<file path="src/rtl/regfile_wr_arbiter_pkg.sv">
// Shared definitions for the register-file write arbiter: default widths,
// requester identifiers and the hard-wired zero register index.
package regfile_wr_arbiter_pkg;

    localparam int DATA_W_DEF = 32;
    localparam int ADDR_W_DEF = 5;
    localparam int CNT_W_DEF  = 8;

    localparam logic [4:0] REG_ZERO = 5'd0;

    typedef enum logic {
        REQ_ALU = 1'b0,
        REQ_MEM = 1'b1
    } req_e;

endpackage

</file>
<file path="src/rtl/regfile_wr_arbiter_slot.sv">
// One-entry holding slot for a writeback request: a load in the same edge as a
// clear wins, so a granted slot can be refilled without a bubble.
module regfile_wr_arbiter_slot
    import regfile_wr_arbiter_pkg::*;
#(
    parameter int ADDR_W = ADDR_W_DEF,
    parameter int DATA_W = DATA_W_DEF
) (
    input  logic              Clk,
    input  logic              Reset_n,
    input  logic              load_i,
    input  logic              clear_i,
    input  logic [ADDR_W-1:0] rd_i,
    input  logic [DATA_W-1:0] data_i,
    output logic              full_o,
    output logic [ADDR_W-1:0] rd_o,
    output logic [DATA_W-1:0] data_o
);

    logic              full_q;
    logic [ADDR_W-1:0] rd_q;
    logic [DATA_W-1:0] data_q;

    always_ff @(posedge Clk or negedge Reset_n) begin
        if (!Reset_n) begin
            full_q <= 1'b0;
            rd_q   <= '0;
            data_q <= '0;
        end else if (load_i) begin
            full_q <= 1'b1;
            rd_q   <= rd_i;
            data_q <= data_i;
        end else if (clear_i) begin
            full_q <= 1'b0;
        end
    end

    assign full_o = full_q;
    assign rd_o   = rd_q;
    assign data_o = data_q;

endmodule

</file>
<file path="src/rtl/regfile_wr_arbiter.sv">
// Shares the register-file write port between the ALU and load writeback paths,
// dropping $0/overflow writes and exporting a pending-write scoreboard.
module regfile_wr_arbiter
    import regfile_wr_arbiter_pkg::*;
#(
    parameter int DATA_W    = DATA_W_DEF,
    parameter int ADDR_W    = ADDR_W_DEF,
    parameter int CNT_W     = CNT_W_DEF,
    parameter int FIXED_PRI = 0
) (
    input  logic              Clk,
    input  logic              Reset_n,
    input  logic              Run,
    input  logic              Alu_Valid,
    output logic              Alu_Ready,
    input  logic [ADDR_W-1:0] Alu_Rd,
    input  logic [DATA_W-1:0] Alu_Data,
    input  logic              Alu_Ovf,
    input  logic              Mem_Valid,
    output logic              Mem_Ready,
    input  logic [ADDR_W-1:0] Mem_Rd,
    input  logic [DATA_W-1:0] Mem_Data,
    output logic              RegWr,
    output logic [ADDR_W-1:0] Rw,
    output logic [DATA_W-1:0] busW,
    output logic [31:0]       Pend,
    output logic [CNT_W-1:0]  DropCnt
);

    logic              aluFull, memFull, bothFull;
    logic [ADDR_W-1:0] aluRd, memRd;
    logic [DATA_W-1:0] aluData, memData;
    logic              grantAlu, grantMem;
    logic              aluAccept, memAccept, aluDrop, memDrop, aluLoad, memLoad;
    logic              aluFullNext, memFullNext;
    logic [CNT_W:0]    dropSum;

    req_e              ptr_q, ptr_d;
    logic              memOlder_q, memOlder_d;
    logic              regWr_q;
    logic [ADDR_W-1:0] rw_q;
    logic [DATA_W-1:0] busW_q;
    logic [CNT_W-1:0]  dropCnt_q, dropCnt_d;

    regfile_wr_arbiter_slot #(.ADDR_W(ADDR_W), .DATA_W(DATA_W)) u_aluSlot (
        .Clk    (Clk),
        .Reset_n(Reset_n),
        .load_i (aluLoad),
        .clear_i(grantAlu),
        .rd_i   (Alu_Rd),
        .data_i (Alu_Data),
        .full_o (aluFull),
        .rd_o   (aluRd),
        .data_o (aluData)
    );

    regfile_wr_arbiter_slot #(.ADDR_W(ADDR_W), .DATA_W(DATA_W)) u_memSlot (
        .Clk    (Clk),
        .Reset_n(Reset_n),
        .load_i (memLoad),
        .clear_i(grantMem),
        .rd_i   (Mem_Rd),
        .data_i (Mem_Data),
        .full_o (memFull),
        .rd_o   (memRd),
        .data_o (memData)
    );

    assign bothFull = aluFull & memFull;

    // Equal destinations must retire oldest-first to keep write-after-write order.
    always_comb begin
        grantAlu = 1'b0;
        grantMem = 1'b0;
        ptr_d    = ptr_q;
        if (Run) begin
            if (bothFull) begin
                if (aluRd == memRd)
                    grantMem = memOlder_q;
                else if (FIXED_PRI != 0)
                    grantMem = 1'b1;
                else
                    grantMem = (ptr_q == REQ_MEM);
                grantAlu = ~grantMem;
                ptr_d    = grantMem ? REQ_ALU : REQ_MEM;
            end else begin
                grantAlu = aluFull;
                grantMem = memFull;
            end
        end
    end

    assign Alu_Ready = ~aluFull | grantAlu;
    assign Mem_Ready = ~memFull | grantMem;
    assign aluAccept = Alu_Valid & Alu_Ready;
    assign memAccept = Mem_Valid & Mem_Ready;
    assign aluDrop   = aluAccept & ((Alu_Rd == ADDR_W'(REG_ZERO)) | Alu_Ovf);
    assign memDrop   = memAccept & (Mem_Rd == ADDR_W'(REG_ZERO));
    assign aluLoad   = aluAccept & ~aluDrop;
    assign memLoad   = memAccept & ~memDrop;

    // memOlder_q is only meaningful while both slots hold a request.
    always_comb begin
        aluFullNext = aluLoad | (aluFull & ~grantAlu);
        memFullNext = memLoad | (memFull & ~grantMem);
        memOlder_d  = 1'b0;
        if (aluFullNext && memFullNext) begin
            if (memLoad)
                memOlder_d = 1'b0;
            else if (aluLoad)
                memOlder_d = 1'b1;
            else
                memOlder_d = memOlder_q;
        end
    end

    assign dropSum   = {1'b0, dropCnt_q} + (CNT_W+1)'(aluDrop) + (CNT_W+1)'(memDrop);
    assign dropCnt_d = dropSum[CNT_W] ? {CNT_W{1'b1}} : dropSum[CNT_W-1:0];

    always_ff @(posedge Clk or negedge Reset_n) begin
        if (!Reset_n) begin
            ptr_q      <= REQ_ALU;
            memOlder_q <= 1'b0;
            regWr_q    <= 1'b0;
            rw_q       <= '0;
            busW_q     <= '0;
            dropCnt_q  <= '0;
        end else begin
            ptr_q      <= ptr_d;
            memOlder_q <= memOlder_d;
            regWr_q    <= grantAlu | grantMem;
            dropCnt_q  <= dropCnt_d;
            if (grantAlu) begin
                rw_q   <= aluRd;
                busW_q <= aluData;
            end else if (grantMem) begin
                rw_q   <= memRd;
                busW_q <= memData;
            end
        end
    end

    // Built from registered state only so decode stalls never loop back through Valid.
    always_comb begin
        Pend = '0;
        for (int i = 1; i < 32; i++) begin
            Pend[i] = (aluFull & (aluRd == ADDR_W'(i))) |
                      (memFull & (memRd == ADDR_W'(i))) |
                      (regWr_q & (rw_q  == ADDR_W'(i)));
        end
    end

    assign RegWr   = regWr_q;
    assign Rw      = rw_q;
    assign busW    = busW_q;
    assign DropCnt = dropCnt_q;

endmodule

</file>
<file path="config.mk">
export PLATFORM = asap7
export DESIGN_NAME = regfile_wr_arbiter
export DESIGN_NICKNAME = d
export VERILOG_FILES = /design/src/rtl/regfile_wr_arbiter_pkg.sv /design/src/rtl/regfile_wr_arbiter_slot.sv /design/src/rtl/regfile_wr_arbiter.sv
export SDC_FILE = /design/constraint.sdc
export NUM_CORES = 1
export LEC_CHECK = 0
export ABC_AREA = 1
export ABC_CLOCK_PERIOD_IN_PS = 725
export BUFFER_PORTS_ARGS = -buffer_cell BUFx2_ASAP7_75t_R
export CAP_MARGIN = 40
export CORE_MARGIN = 0.5
export CORE_UTILIZATION = 58
export CORNER = TC
export DETAILED_ROUTE_END_ITERATION = 10
export GPL_TIMING_DRIVEN = 1
export PLACE_DENSITY_LB_ADDON = 0.1
export SYNTH_ARGS = -nofsm -noshare
export SYNTH_HDL_FRONTEND = slang
export SYNTH_SLANG_ARGS = --single-unit
</file>
<file path="constraint.sdc">
# times in ps, capacitances in fF
create_clock -name Clk -period 725 [get_ports Clk]
set_clock_uncertainty 20 [all_clocks]
set_input_delay 36.25 -clock Clk [delete_from_list [all_inputs] [get_ports Clk]]
set_output_delay 36.25 -clock Clk [all_outputs]
set_load 1 [all_outputs]
</file>
==> impl_metrics.tcl, run 1 <==
set metrics [dict create \
    finalHoldViolations 0 \
    dr.pass1.iters 4 \
    setup.reg_to_reg.worst_slack_ps 182 \
    grt_util_m4 0.0298 \
    worst-r2r-cell-count 18 \
    wire_length_of_the_first_global_routing_pass_mm 4.39 \
    final_layout_size_suffix_gt1_frac 0.359 \
    grt_setup_unrepaired "false" \
    cp-start-kind "register" \
    async_reset_ff_frac 1.00 \
    netlist_area_um2 120 \
    viasPerCell 6.81 \
    worst-slew-pin-transition_ps 241 \
    worst_skew_pair.late_latency_ps 83 \
    worstHoldPathType "in -> reg" \
    setup_violations 0 \
    nets 1425 \
    count_of_non_filler_cells_in_the_finished_layout 1461 \
    status "finished, final reports clean" \
    synth.distinct_cells 33 \
    placement_rows 53 \
    startpoint "u_memSlot.rd_o[1]$_DFFE_PN0P_" \
    setup_total_neg_slack_ps 0 \
    clkTransAtPathRegs_ps 16 \
    pwr-share-comb 0.518 \
    worst_ep_arrival_time_ps 585 \
    initial_utilization 0.584 \
    antenna_cells_inserted 0 \
    critical_path_required_ps 767 \
    sequentialPowerShare 0.319 \
    rr_startpoint "u_memSlot.rd_o[1]$_DFFE_PN0P_" \
    crit_slowest_cell "DFFASRHQNx1" \
    drv_slew 0 \
    timing.fmax_mhz 1840 \
    max_cap_viol_count 0 \
    critical_path_depth 18 \
    ys_dominant_reg_cell "DFFASRHQNx1" \
    finalWeightedCongestion 0.575 \
    routed_wire_length_per_instance_um 1.88 \
    dpl.hpwl_mm 1.65 \
    floorplan.die_area_um2 236 \
    design.core.area_um2 205 \
    critical_path_buf_inv_count 3 \
    largest_net_degree_at_the_start_of_global_routing 74 \
    synth_warnings 1 \
    port_buffers 158 \
    clock_tree.buffer_depth 2 \
    dieWidth_um 15.4 \
    power_leakage_nw 112 \
    nFillCells 1001 \
    global_route.usage.total 0.146 \
    reg2reg_to "DropCnt[0]$_DFF_PN0_" \
    post_cts_resize_count 0 \
    ant_nets 0 \
    io_pins 160 \
    grt.overflow.total 0 \
    drt_iter0_markers 257 \
    vias 9945 \
    gr_util_m3 0.307 \
    netSwitchingPower_mw 0.584 \
    top_cell_family_by_delay_on_the_critical_path "simple AND/OR/NAND/NOR gates" \
    grtUsagem2 0.347 \
    cts_num_sinks 124 \
    timing.critical_path.cells "XOR2x1, NOR2x1, NAND2x1, OAI21x1, AOI21x1, OAI21x1, NAND2x2, NOR2x1, FAx1, INVx1, NAND2x1, NOR2x1, INVx1, OR3x1, NOR2x1, AND3x1, INVx1, NAND2x1" \
    top_usage_layer "M2" \
    post_synthesis_register_bit_count 124 \
    synth_area_per_cell_um2 0.139 \
    finalWirelength_mm 2.75 \
    cts.repair_timing.setup_buffer_count 0 \
    first_global_vias 9235 \
    area_added_between_synthesis_and_finish_pct 32.1 \
    timing.final.crit_share 0.749 \
    critPathCaptureType "register" \
    peakVddDrop_mv 2.85 \
    sw_frac_of_total 0.438 \
    tritoncts "done" \
    root_buffer "BUFx4" \
    power_density_nw_per_um2 8440 \
    tritoncts.num_buffers 17 \
    cells_after_synthesis 863 \
    max_slew_margin 0.246 \
    ys_seq_area_frac 0.393 \
    finalWorstPathRequiredPeriod_ps 543 \
    part_of_the_total_power_dissipated_in_the_clock_network 0.162 \
    category_of_the_most_critical_setup_path "reg -> reg" \
    critical_path.endpoint "DropCnt[0]$_DFF_PN0_" \
    power.internal_mw 0.749 \
    most_repeated_library_cell_on_the_critical_path "NOR2x1" \
    placed_cells 1195 \
    cts_max_level 4 \
    critPathMaxStageDelay_ps 90 \
    crit_fanout 10 \
    remaining_drc_errors 0 \
    die_height_um 15.4 \
]
Yosys cell counts, types with 3 or more instances:
cell type    count  share of area
BUFx2           46          0.028
INVx1          140          0.051
NAND2x1         56          0.041
BUFx12f          3         0.0066
AND4x1          24          0.020
DFFASRHQNx1    124           0.39
NAND2x2         30          0.037
OAI22x1         37          0.045
AO221x1          7         0.0085
NOR2x1          62          0.045
BUFx5            4         0.0039
XOR2x1           3         0.0044
AOI21x1          4         0.0039
OA21x2           3         0.0026
OAI21x1         81          0.079
NAND3x1         74          0.099
OR3x1           23          0.017
AND3x1          37          0.027
AO21x1          51          0.037
BUFx6f           5         0.0061
BUFx3            5         0.0037
BUFx4f           3         0.0029
AND2x2          10         0.0073
AND5x1          18          0.018
AO32x1           3         0.0029
repair_timing:
action / 4_1_cts / 5_1_grt
endpoints found under the setup margin: 0 / 0
hold endpoints to repair: 108 / 0
hold buffers: 234 / 0
metrics by stage:
| stage | hold WS (ps) | setup slack [ps] | util | total power, mW | instance area, um2 |
|---|---|---|---|---|---|
| global route | 3.69 | 153 | 0.772 | 1.38 | 158 |
| detailed placement | 34.1 | 185 | 0.659 | 1.08 | 135 |
| global placement | 37.7 | 194 | 0.656 | 1.07 | 134 |
| CTS | 2.69 | 188 | 0.768 | 1.32 | 157 |
| finish | 5.94 | 182 | 0.772 | 1.33 | 158 |
| floorplan | -4.91 | 178 | - | 0.972 | 125 |
registers in the layout, summed over array words and instances (netlist names):
name,cells
u_aluSlot.data_o,32
u_aluSlot.full_o,1
DropCnt,8
u_memSlot.full_o,1
RegWr,1
u_memSlot.rd_o,5
busW,32
u_aluSlot.rd_o,5
memOlder_q,1
Rw,5
ptr_q,1
u_memSlot.data_o,32
cells in the final DEF (no fill, tap or decap), types with 24 or more instances in the layout:
cell type,n
TIEHIx1,124
AO21x1,50
NAND2x2,30
DFFASRHQNx1,124
INVx1,138
BUFx2,392
AND3x1,37
NOR2x1,62
OAI22x1,37
NAND3x1,74
OAI21x1,81
NAND2x1,56
AND4x1,24
kinds of logic after synthesis:
family          after synthesis  synth area share
fa+ha+maj                     1           0.00171
flops                       124             0.393
simple gates                336             0.314
buf+inv                     209             0.105
xor+xnor                      5           0.00707
other cells                   2          0.000731
compound gates              186             0.179
per-layer routing:
metal  vias to the layer above  wire (um)  share of wire
M6                           0          0              0
M3                         830       1430           0.52
M2                        5302        905           0.33
M5                           0         58          0.021
M7                           -          0              0
M4                         116        350           0.13
M1                        3697          -              -
tightest hold or removal path: stages:
cell and delay (ps):
BUFx2 15, BUFx2 17, BUFx2 18, NAND3x1 12
BUFx2 19, NAND2x2 7
final cells by class:
cell class / count / area, um2 / area share
tie: 125 / 5.47 / 0.0346
clock inverter: 7 / 0.831 / 0.00526
sequential: 124 / 47.0 / 0.297
timing repair buffer: 407 / 31.0 / 0.196
clock buffer: 23 / 4.43 / 0.0280
tap: 106 / 3.09 / 0.0196
inverter: 141 / 6.21 / 0.0393
multi-input combinational: 528 / 60.1 / 0.380
power by group through the flow:
stage,Sequential (mW),Combinational (mW),Clock [mW]
5_1_grt,0.432,0.721,0.223
3_5_place_dp,0.427,0.648,0
4_1_cts,0.424,0.679,0.217
3_3_place_gp,0.427,0.641,0
2_1_floorplan,0.403,0.570,0
6_report,0.426,0.691,0.216
worst min-delay path by stage:
stage	cells past startpoint	start	end	slack, ps
after floorplan	0	Reset_n	DropCnt[0]$_DFF_PN0_	-5
after global placement	1	busW[19]$_DFFE_PN0P_	busW[19]$_DFFE_PN0P_	38
final	6	Mem_Data[18]	u_memSlot.data_o[18]$_DFFE_PN0P_	6
after global routing	6	Mem_Data[27]	u_memSlot.data_o[27]$_DFFE_PN0P_	4
after detailed placement	1	Reset_n	busW[8]$_DFFE_PN0P_	34
after CTS	6	Alu_Data[27]	u_aluSlot.data_o[27]$_DFFE_PN0P_	3
Note: power is estimated with default switching activity, not from simulation.
==> inputs of run 2 (changes only) <==
- ABC_CLOCK_PERIOD_IN_PS: 725 -> 500
- clock period: 725 -> 500 ps (I/O delays scaled with it)
==> run 2 against run 1 <==
  * Clock power is 48% higher
  * Combinational power is 66% higher
  * Routed wire length is 6.5% higher
  * Core utilization is 3.4 points higher
  * Critical path depth is 1 lower
  * Register-to-register slack worse by 160 ps
  * Sequential share of layout area is 1.3 points lower
  * Die area stayed put
  * Hold slack better by 0.13 ps
  * Critical endpoint unchanged
==> impl_metrics.tcl, run 2 (synthesis gave the netlist of run 1 again) <==
set metrics [dict create \
    worst-slew-pin-transition_ps 240 \
    initial_utilization 0.584 \
    seqCellArea_um2 47.0 \
    post_dp_cell_area_um2 137 \
    nFillCells 956 \
    power_density_nw_per_um2 12500 \
    worstHoldPathType "in -> reg" \
    drv_slew 0 \
    ant_nets 0 \
    critical_path_required_ps 542 \
    tritoncts "done" \
    max_cap_viol_count 0 \
    most-common-layout-cells "BUFx2, INVx1, DFFASRHQNx1, TIEHIx1, OAI21x1" \
    dr.pass1.iters 5 \
    dpl.hpwl_mm 1.67 \
    port_buffers 158 \
    nets 1511 \
    peakVddDrop_mv 4.06 \
    clkTransAtPathRegs_ps 14 \
    startpoint "u_aluSlot.rd_o[4]$_DFFE_PN0P_" \
    cts.repair_timing.setup_buffer_count 0 \
    clock_tree.buffer_depth 2 \
    routed-wl-m4_um 347 \
    tritoncts.num_buffers 17 \
    timing.critical_path.cells "XOR2x2, NOR3x1, NAND3x1, AOI21x1, OAI21x1, NAND2x2, NOR2x2, FAx1, INVx1, NAND2x1, NOR2x1, INVx2, OR3x1, NOR2x1, AND3x4, INVx2, NAND2x1" \
    design.core.area_um2 205 \
    routed_wire_length_per_instance_um 1.89 \
    setup_violations 0 \
    grt.overflow.total 0 \
    cts_num_sinks 124 \
    top_cell_family_by_delay_on_the_critical_path "simple AND/OR/NAND/NOR gates" \
    power_leakage_nw 119 \
    worst-r2r-cell-count 17 \
    critPathCaptureType "register" \
    dieWidth_um 15.4 \
    hold_ws_ps 6.07 \
    m3_length_mm 1.56 \
    max_slew_margin 0.250 \
    gr_util_m3 0.324 \
    placed_cells 1207 \
    global_route.usage.total 0.151 \
    finalWorstPathRequiredPeriod_ps 477 \
    viasPerCell 6.75 \
    cts_hold_buf 252 \
    critical_path.endpoint "DropCnt[0]$_DFF_PN0_" \
    cp-start-kind "register" \
    timing.final.ws_setup_ps 23.2 \
    vias 10455 \
    critical_path_depth 17 \
    timing.fmax_mhz 2100 \
    count_of_non_filler_cells_in_the_finished_layout 1549 \
    category_of_the_most_critical_setup_path "reg -> reg" \
    cts_max_level 4 \
    largest_net_degree_at_the_start_of_global_routing 82 \
    floorplan.die_area_um2 236 \
    area_added_between_synthesis_and_finish_pct 37.9 \
    rr_startpoint "u_aluSlot.rd_o[4]$_DFFE_PN0P_" \
    die_height_um 15.4 \
    post-route-cell-area_um2 165 \
    top_usage_layer "M2" \
    timing.final.crit_share 0.954 \
    final_layout_size_suffix_gt1_frac 0.401 \
    critPathMaxStageDelay_ps 64 \
    final_util 0.806 \
    dp_worst_setup_slack_ps 22.0 \
    routedLengthm2_um 936 \
    first_global_vias 9453 \
    grtUsagem2 0.345 \
    finalHoldViolations 0 \
    status "finished, final reports clean" \
    io_pins 160 \
    worst_skew_pair.late_latency_ps 83 \
    root_buffer "BUFx4" \
    grt_util_m4 0.0355 \
    antenna_cells_inserted 0 \
    wire_length_of_the_first_global_routing_pass_mm 4.52 \
    worst_ep_arrival_time_ps 519 \
    crit_fanout 6 \
    grt_setup_unrepaired "false" \
    setup.reg_to_reg.worst_slack_ps 23 \
    reg2reg_to "DropCnt[0]$_DFF_PN0_" \
    layout.cells.most_common "BUFx2" \
    post_cts_resize_count 0 \
    drt_iter0_markers 242 \
    crit_slowest_cell "DFFASRHQNx1" \
    remaining_drc_errors 0 \
    placement_rows 53 \
    area_of_the_multi_input_gates_um2 60.2 \
    critical_path_buf_inv_count 3 \
    finalWirelength_mm 2.92 \
    finalWeightedCongestion 0.574 \
]
## run 2: power breakdown
| part | switching [mW] | internal [mW] |
|---|---|---|
| clock | 0.131 | 0.188 |
| sequential | 0.102 | 0.498 |
| combinational | 0.658 | 0.489 |
| total | 0.891 | 1.17 |
## run 2: tightest hold or removal path, delay by kind of cell
family / cells / cell delay, ps
buffers and inverters: 4 / 72
and+or+nand+nor: 2 / 22
## run 2: cell type report
cell class | instances | share of cell area
Clock buffer | 22 | 0.0262
Clock inverter | 10 | 0.00689
Inverter | 141 | 0.0378
Multi-Input combinational cell | 528 | 0.365
Sequential cell | 124 | 0.285
Tap cell | 106 | 0.0187
Tie cell | 125 | 0.0331
Timing Repair Buffer | 493 | 0.227
## run 2: metal layers
layer  part of all wire  vias up
M1                    -     3871
M2                 0.32     5642
M3                 0.53      824
M4                 0.12      118
M5                0.027        0
M6                    0        0
M7                    0        -
## run 2: through the flow
step                setup TNS [ps]  power [mW]
floorplan                     -135        1.41
global placement                 0        1.58
detailed placement               0        1.59
CTS                              0        2.02
global route                     0        2.13
finish                           0        2.07
## run 2: worst min path at each step
| stage | startpoint | to | depth (start not counted) |
|---|---|---|---|
| floorplan | Reset_n | DropCnt[0]$_DFF_PN0_ | 0 |
| global placement | Alu_Data[25] | u_aluSlot.data_o[25]$_DFFE_PN0P_ | 3 |
| detailed placement | Reset_n | u_memSlot.data_o[9]$_DFFE_PN0P_ | 2 |
| CTS | Alu_Data[2] | u_aluSlot.data_o[2]$_DFFE_PN0P_ | 3 |
| global route | Alu_Rd[2] | u_aluSlot.rd_o[2]$_DFFE_PN0P_ | 6 |
| finish | Alu_Rd[4] | u_aluSlot.rd_o[4]$_DFFE_PN0P_ | 6 |
==> inputs of run 3 (changes only) <==
- ABC_AREA: 1 -> 0
- CORE_UTILIZATION: 58 -> 57
==> run 3 against run 2 <==
  * Critical path depth down 5
  * Setup slack worse by 3.8 ps
  * Synthesized area shrank 3.6%
  * Count of clock-buffer cells in the layout grew 4
  * Clock power rose by 2%
  * Cell count is 12% lower
  * Global-route usage about the same
  * Largest cell class unchanged
  * Largest power group unchanged
  * Highest routed layer unchanged
==> impl_metrics.tcl, run 3 <==
set metrics [dict create \
    placed_cells 1093 \
    finalWirelength_mm 2.84 \
    holdPathStages 5 \
    crit_slowest_cell "DFFASRHQNx1" \
    grt.overflow.total 0 \
    ant_nets 0 \
    synth_largest_area_cell "DFFASRHQNx1" \
    netSwitchingPower_mw 0.699 \
    totalPowerFinal_mw 1.81 \
    ys_dominant_reg_cell "DFFASRHQNx1" \
    critical_path_depth 12 \
    worst-slew-pin-transition_ps 244 \
    post_dp_cell_area_um2 132 \
    nets 1323 \
    ys_seq_area_frac 0.408 \
    max_cap_viol_count 0 \
    tritoncts "done" \
    drt_iter0_markers 241 \
    post-route-cell-area_um2 154 \
    power_leakage_nw 110 \
    die_height_um 15.2 \
    netlist_area_um2 115 \
    m3_length_mm 1.52 \
    pwr-share-comb 0.484 \
    part_of_the_total_power_dissipated_in_the_clock_network 0.180 \
    sequentialPowerShare 0.336 \
    nFillCells 948 \
    peakVddDrop_mv 4.73 \
    worst_skew_pair.late_latency_ps 84 \
    timing.final.crit_share 0.961 \
    synth_area_per_cell_um2 0.153 \
    critical_path_buf_inv_count 1 \
    power.internal_mw 1.11 \
    worst_ep_arrival_time_ps 525 \
    finalWeightedCongestion 0.607 \
    final_layout_size_suffix_gt1_frac 0.523 \
    worstHoldPathType "in -> reg" \
    seqCellArea_um2 47.0 \
    synth_top_cells_by_area "DFFASRHQNx1, AO211x2, OA31x2, AOI221x1, AO21x1" \
    routedLengthm2_um 905 \
    synth_most_common_cell "DFFASRHQNx1" \
    cts_max_level 4 \
    grt_setup_unrepaired "false" \
    critical_path_required_ps 544 \
    category_of_the_most_critical_setup_path "reg -> reg" \
    routed-wl-m4_um 354 \
    max_slew_margin 0.237 \
    timing.fmax_mhz 2080 \
    critPathCaptureType "register" \
    top_cell_family_by_delay_on_the_critical_path "simple AND/OR/NAND/NOR gates" \
    io_pins 160 \
    tritoncts.num_buffers 17 \
    clkTransAtPathRegs_ps 15 \
    first_global_vias 9185 \
    dp_worst_setup_slack_ps 26.2 \
    async_reset_ff_frac 1.00 \
    dr.pass1.iters 6 \
    area_added_between_synthesis_and_finish_pct 33.9 \
    cts_num_sinks 124 \
    area_of_the_multi_input_gates_um2 58.0 \
    dpl.hpwl_mm 1.72 \
    synth.distinct_cells 37 \
    floorplan.die_area_um2 232 \
    synthTopCellsByCount "DFFASRHQNx1, INVx1, BUFx2, AO21x1, AND3x1" \
    cp-start-kind "register" \
    critPathMaxStageDelay_ps 63 \
    vias 9831 \
    finalWorstPathRequiredPeriod_ps 481 \
    remaining_drc_errors 0 \
    viasPerCell 7.23 \
    post_synthesis_register_bit_count 124 \
    count_of_non_filler_cells_in_the_finished_layout 1359 \
    port_buffers 158 \
    design.core.area_um2 199 \
    placement_rows 52 \
    global_route.usage.total 0.152 \
    sw_frac_of_total 0.386 \
    largest_net_degree_at_the_start_of_global_routing 72 \
    final_util 0.778 \
    root_buffer "BUFx4" \
    synth_warnings 1 \
    dieWidth_um 15.2 \
    most-common-layout-cells "BUFx2, DFFASRHQNx1, TIEHIx1, INVx1" \
    crit_fanout 5 \
    timing.final.ws_setup_ps 19.3 \
    layout.cells.most_common "BUFx2" \
    timing.critical_path.cells "XOR2x2, OR3x1, OA211x2, OA21x2, INVx2, AND3x1, FAx1, OR4x1, OR3x1, OR2x2, NOR2x2, OR2x2" \
    finalHoldViolations 0 \
    status "finished, final reports clean" \
    cts.repair_timing.setup_buffer_count 0 \
    initial_utilization 0.581 \
    wire_length_of_the_first_global_routing_pass_mm 4.50 \
    drv_slew 0 \
    cells_after_synthesis 752 \
    antenna_cells_inserted 0 \
    power_density_nw_per_um2 11700 \
    yosys.area.top_type_share 0.408 \
    routed_wire_length_per_instance_um 2.09 \
    setup_violations 0 \
    clock_tree.buffer_depth 2 \
    worst-r2r-cell-count 12 \
]
## run 3: layout make-up
cell class                      instances  area share
Inverter                               96      0.0274
Timing Repair Buffer                  422       0.203
Tie cell                              125      0.0354
Clock buffer                           26      0.0310
Tap cell                              104      0.0196
Multi-Input combinational cell        456       0.376
Sequential cell                       124       0.304
Clock inverter                          6     0.00359
## run 3: worst paths after layout
check                                                       from                          endpoint  slack, ps
max in group asynchronous                                Reset_n              busW[28]$_DFFE_PN0P_        374
worst min register to register  u_aluSlot.data_o[19]$_DFFE_PN0P_              busW[19]$_DFFE_PN0P_         40
worst max-delay path               u_memSlot.rd_o[1]$_DFFE_PN0P_              DropCnt[1]$_DFF_PN0_         19
worst min-delay path                                   Alu_Valid  u_aluSlot.data_o[25]$_DFFE_PN0P_          1
worst max register to register     u_memSlot.rd_o[1]$_DFFE_PN0P_              DropCnt[1]$_DFF_PN0_         19
min in group asynchronous                                Reset_n  u_aluSlot.data_o[11]$_DFFE_PN0P_          5
## run 3: logic make-up (layout without fill, tap and decap cells)
logic type / after synthesis / after routing / share of synthesized area
buf+inv: 170 / 550 / 0.0892
simple gates: 152 / 152 / 0.117
flops: 124 / 124 / 0.408
xor+xnor: 7 / 7 / 0.00973
fa+ha+maj: 1 / 1 / 0.00177
other cells: 2 / 125 / 0.000758
compound gates: 296 / 296 / 0.374
## run 3: power groups by stage
stage	registers (mW)	logic (mW)	clock network [mW]
floorplan	0.595	0.677	0
global placement	0.610	0.818	0
detailed placement	0.612	0.822	0
CTS	0.606	0.864	0.325
global route	0.617	0.912	0.336
finish	0.609	0.876	0.325
## run 3: per-stage QoR
step	hold slack, ps	TNS [ps]
2_1_floorplan	-16.2	-166
3_3_place_gp	34.3	0
3_5_place_dp	36.0	0
4_1_cts	-21.9	0
5_1_grt	0.376	0
6_report	0.974	0
## run 3: timing repair
item | CTS | global route
hold buffers | 226 | 8
endpoints found under the setup margin | 0 | 0
gates resized for setup | 0 | 0
endpoints found under the hold margin | 129 | 5
## run 3: worst reg2reg max path, stage delays in order, from the launching register on
cell         delay (ps)
DFFASRHQNx1          63
XOR2x2               38
OR3x1                37
OA211x2              35
OA21x2               30
INVx2                11
AND3x1               31
FAx1                 25
OR4x1                54
OR3x1                41
OR2x2                35
NOR2x2               19
OR2x2                24
## run 3: routing by layer
metal | vias up | share of wire | GRT usage
M1 | 3582 | - | -
M2 | 5241 | 0.32 | 0.348
M3 | 882 | 0.53 | 0.330
M4 | 126 | 0.12 | 0.0323
M5 | 0 | 0.024 | 0.0277
M6 | 0 | 0 | 0
M7 | - | 0 | 0
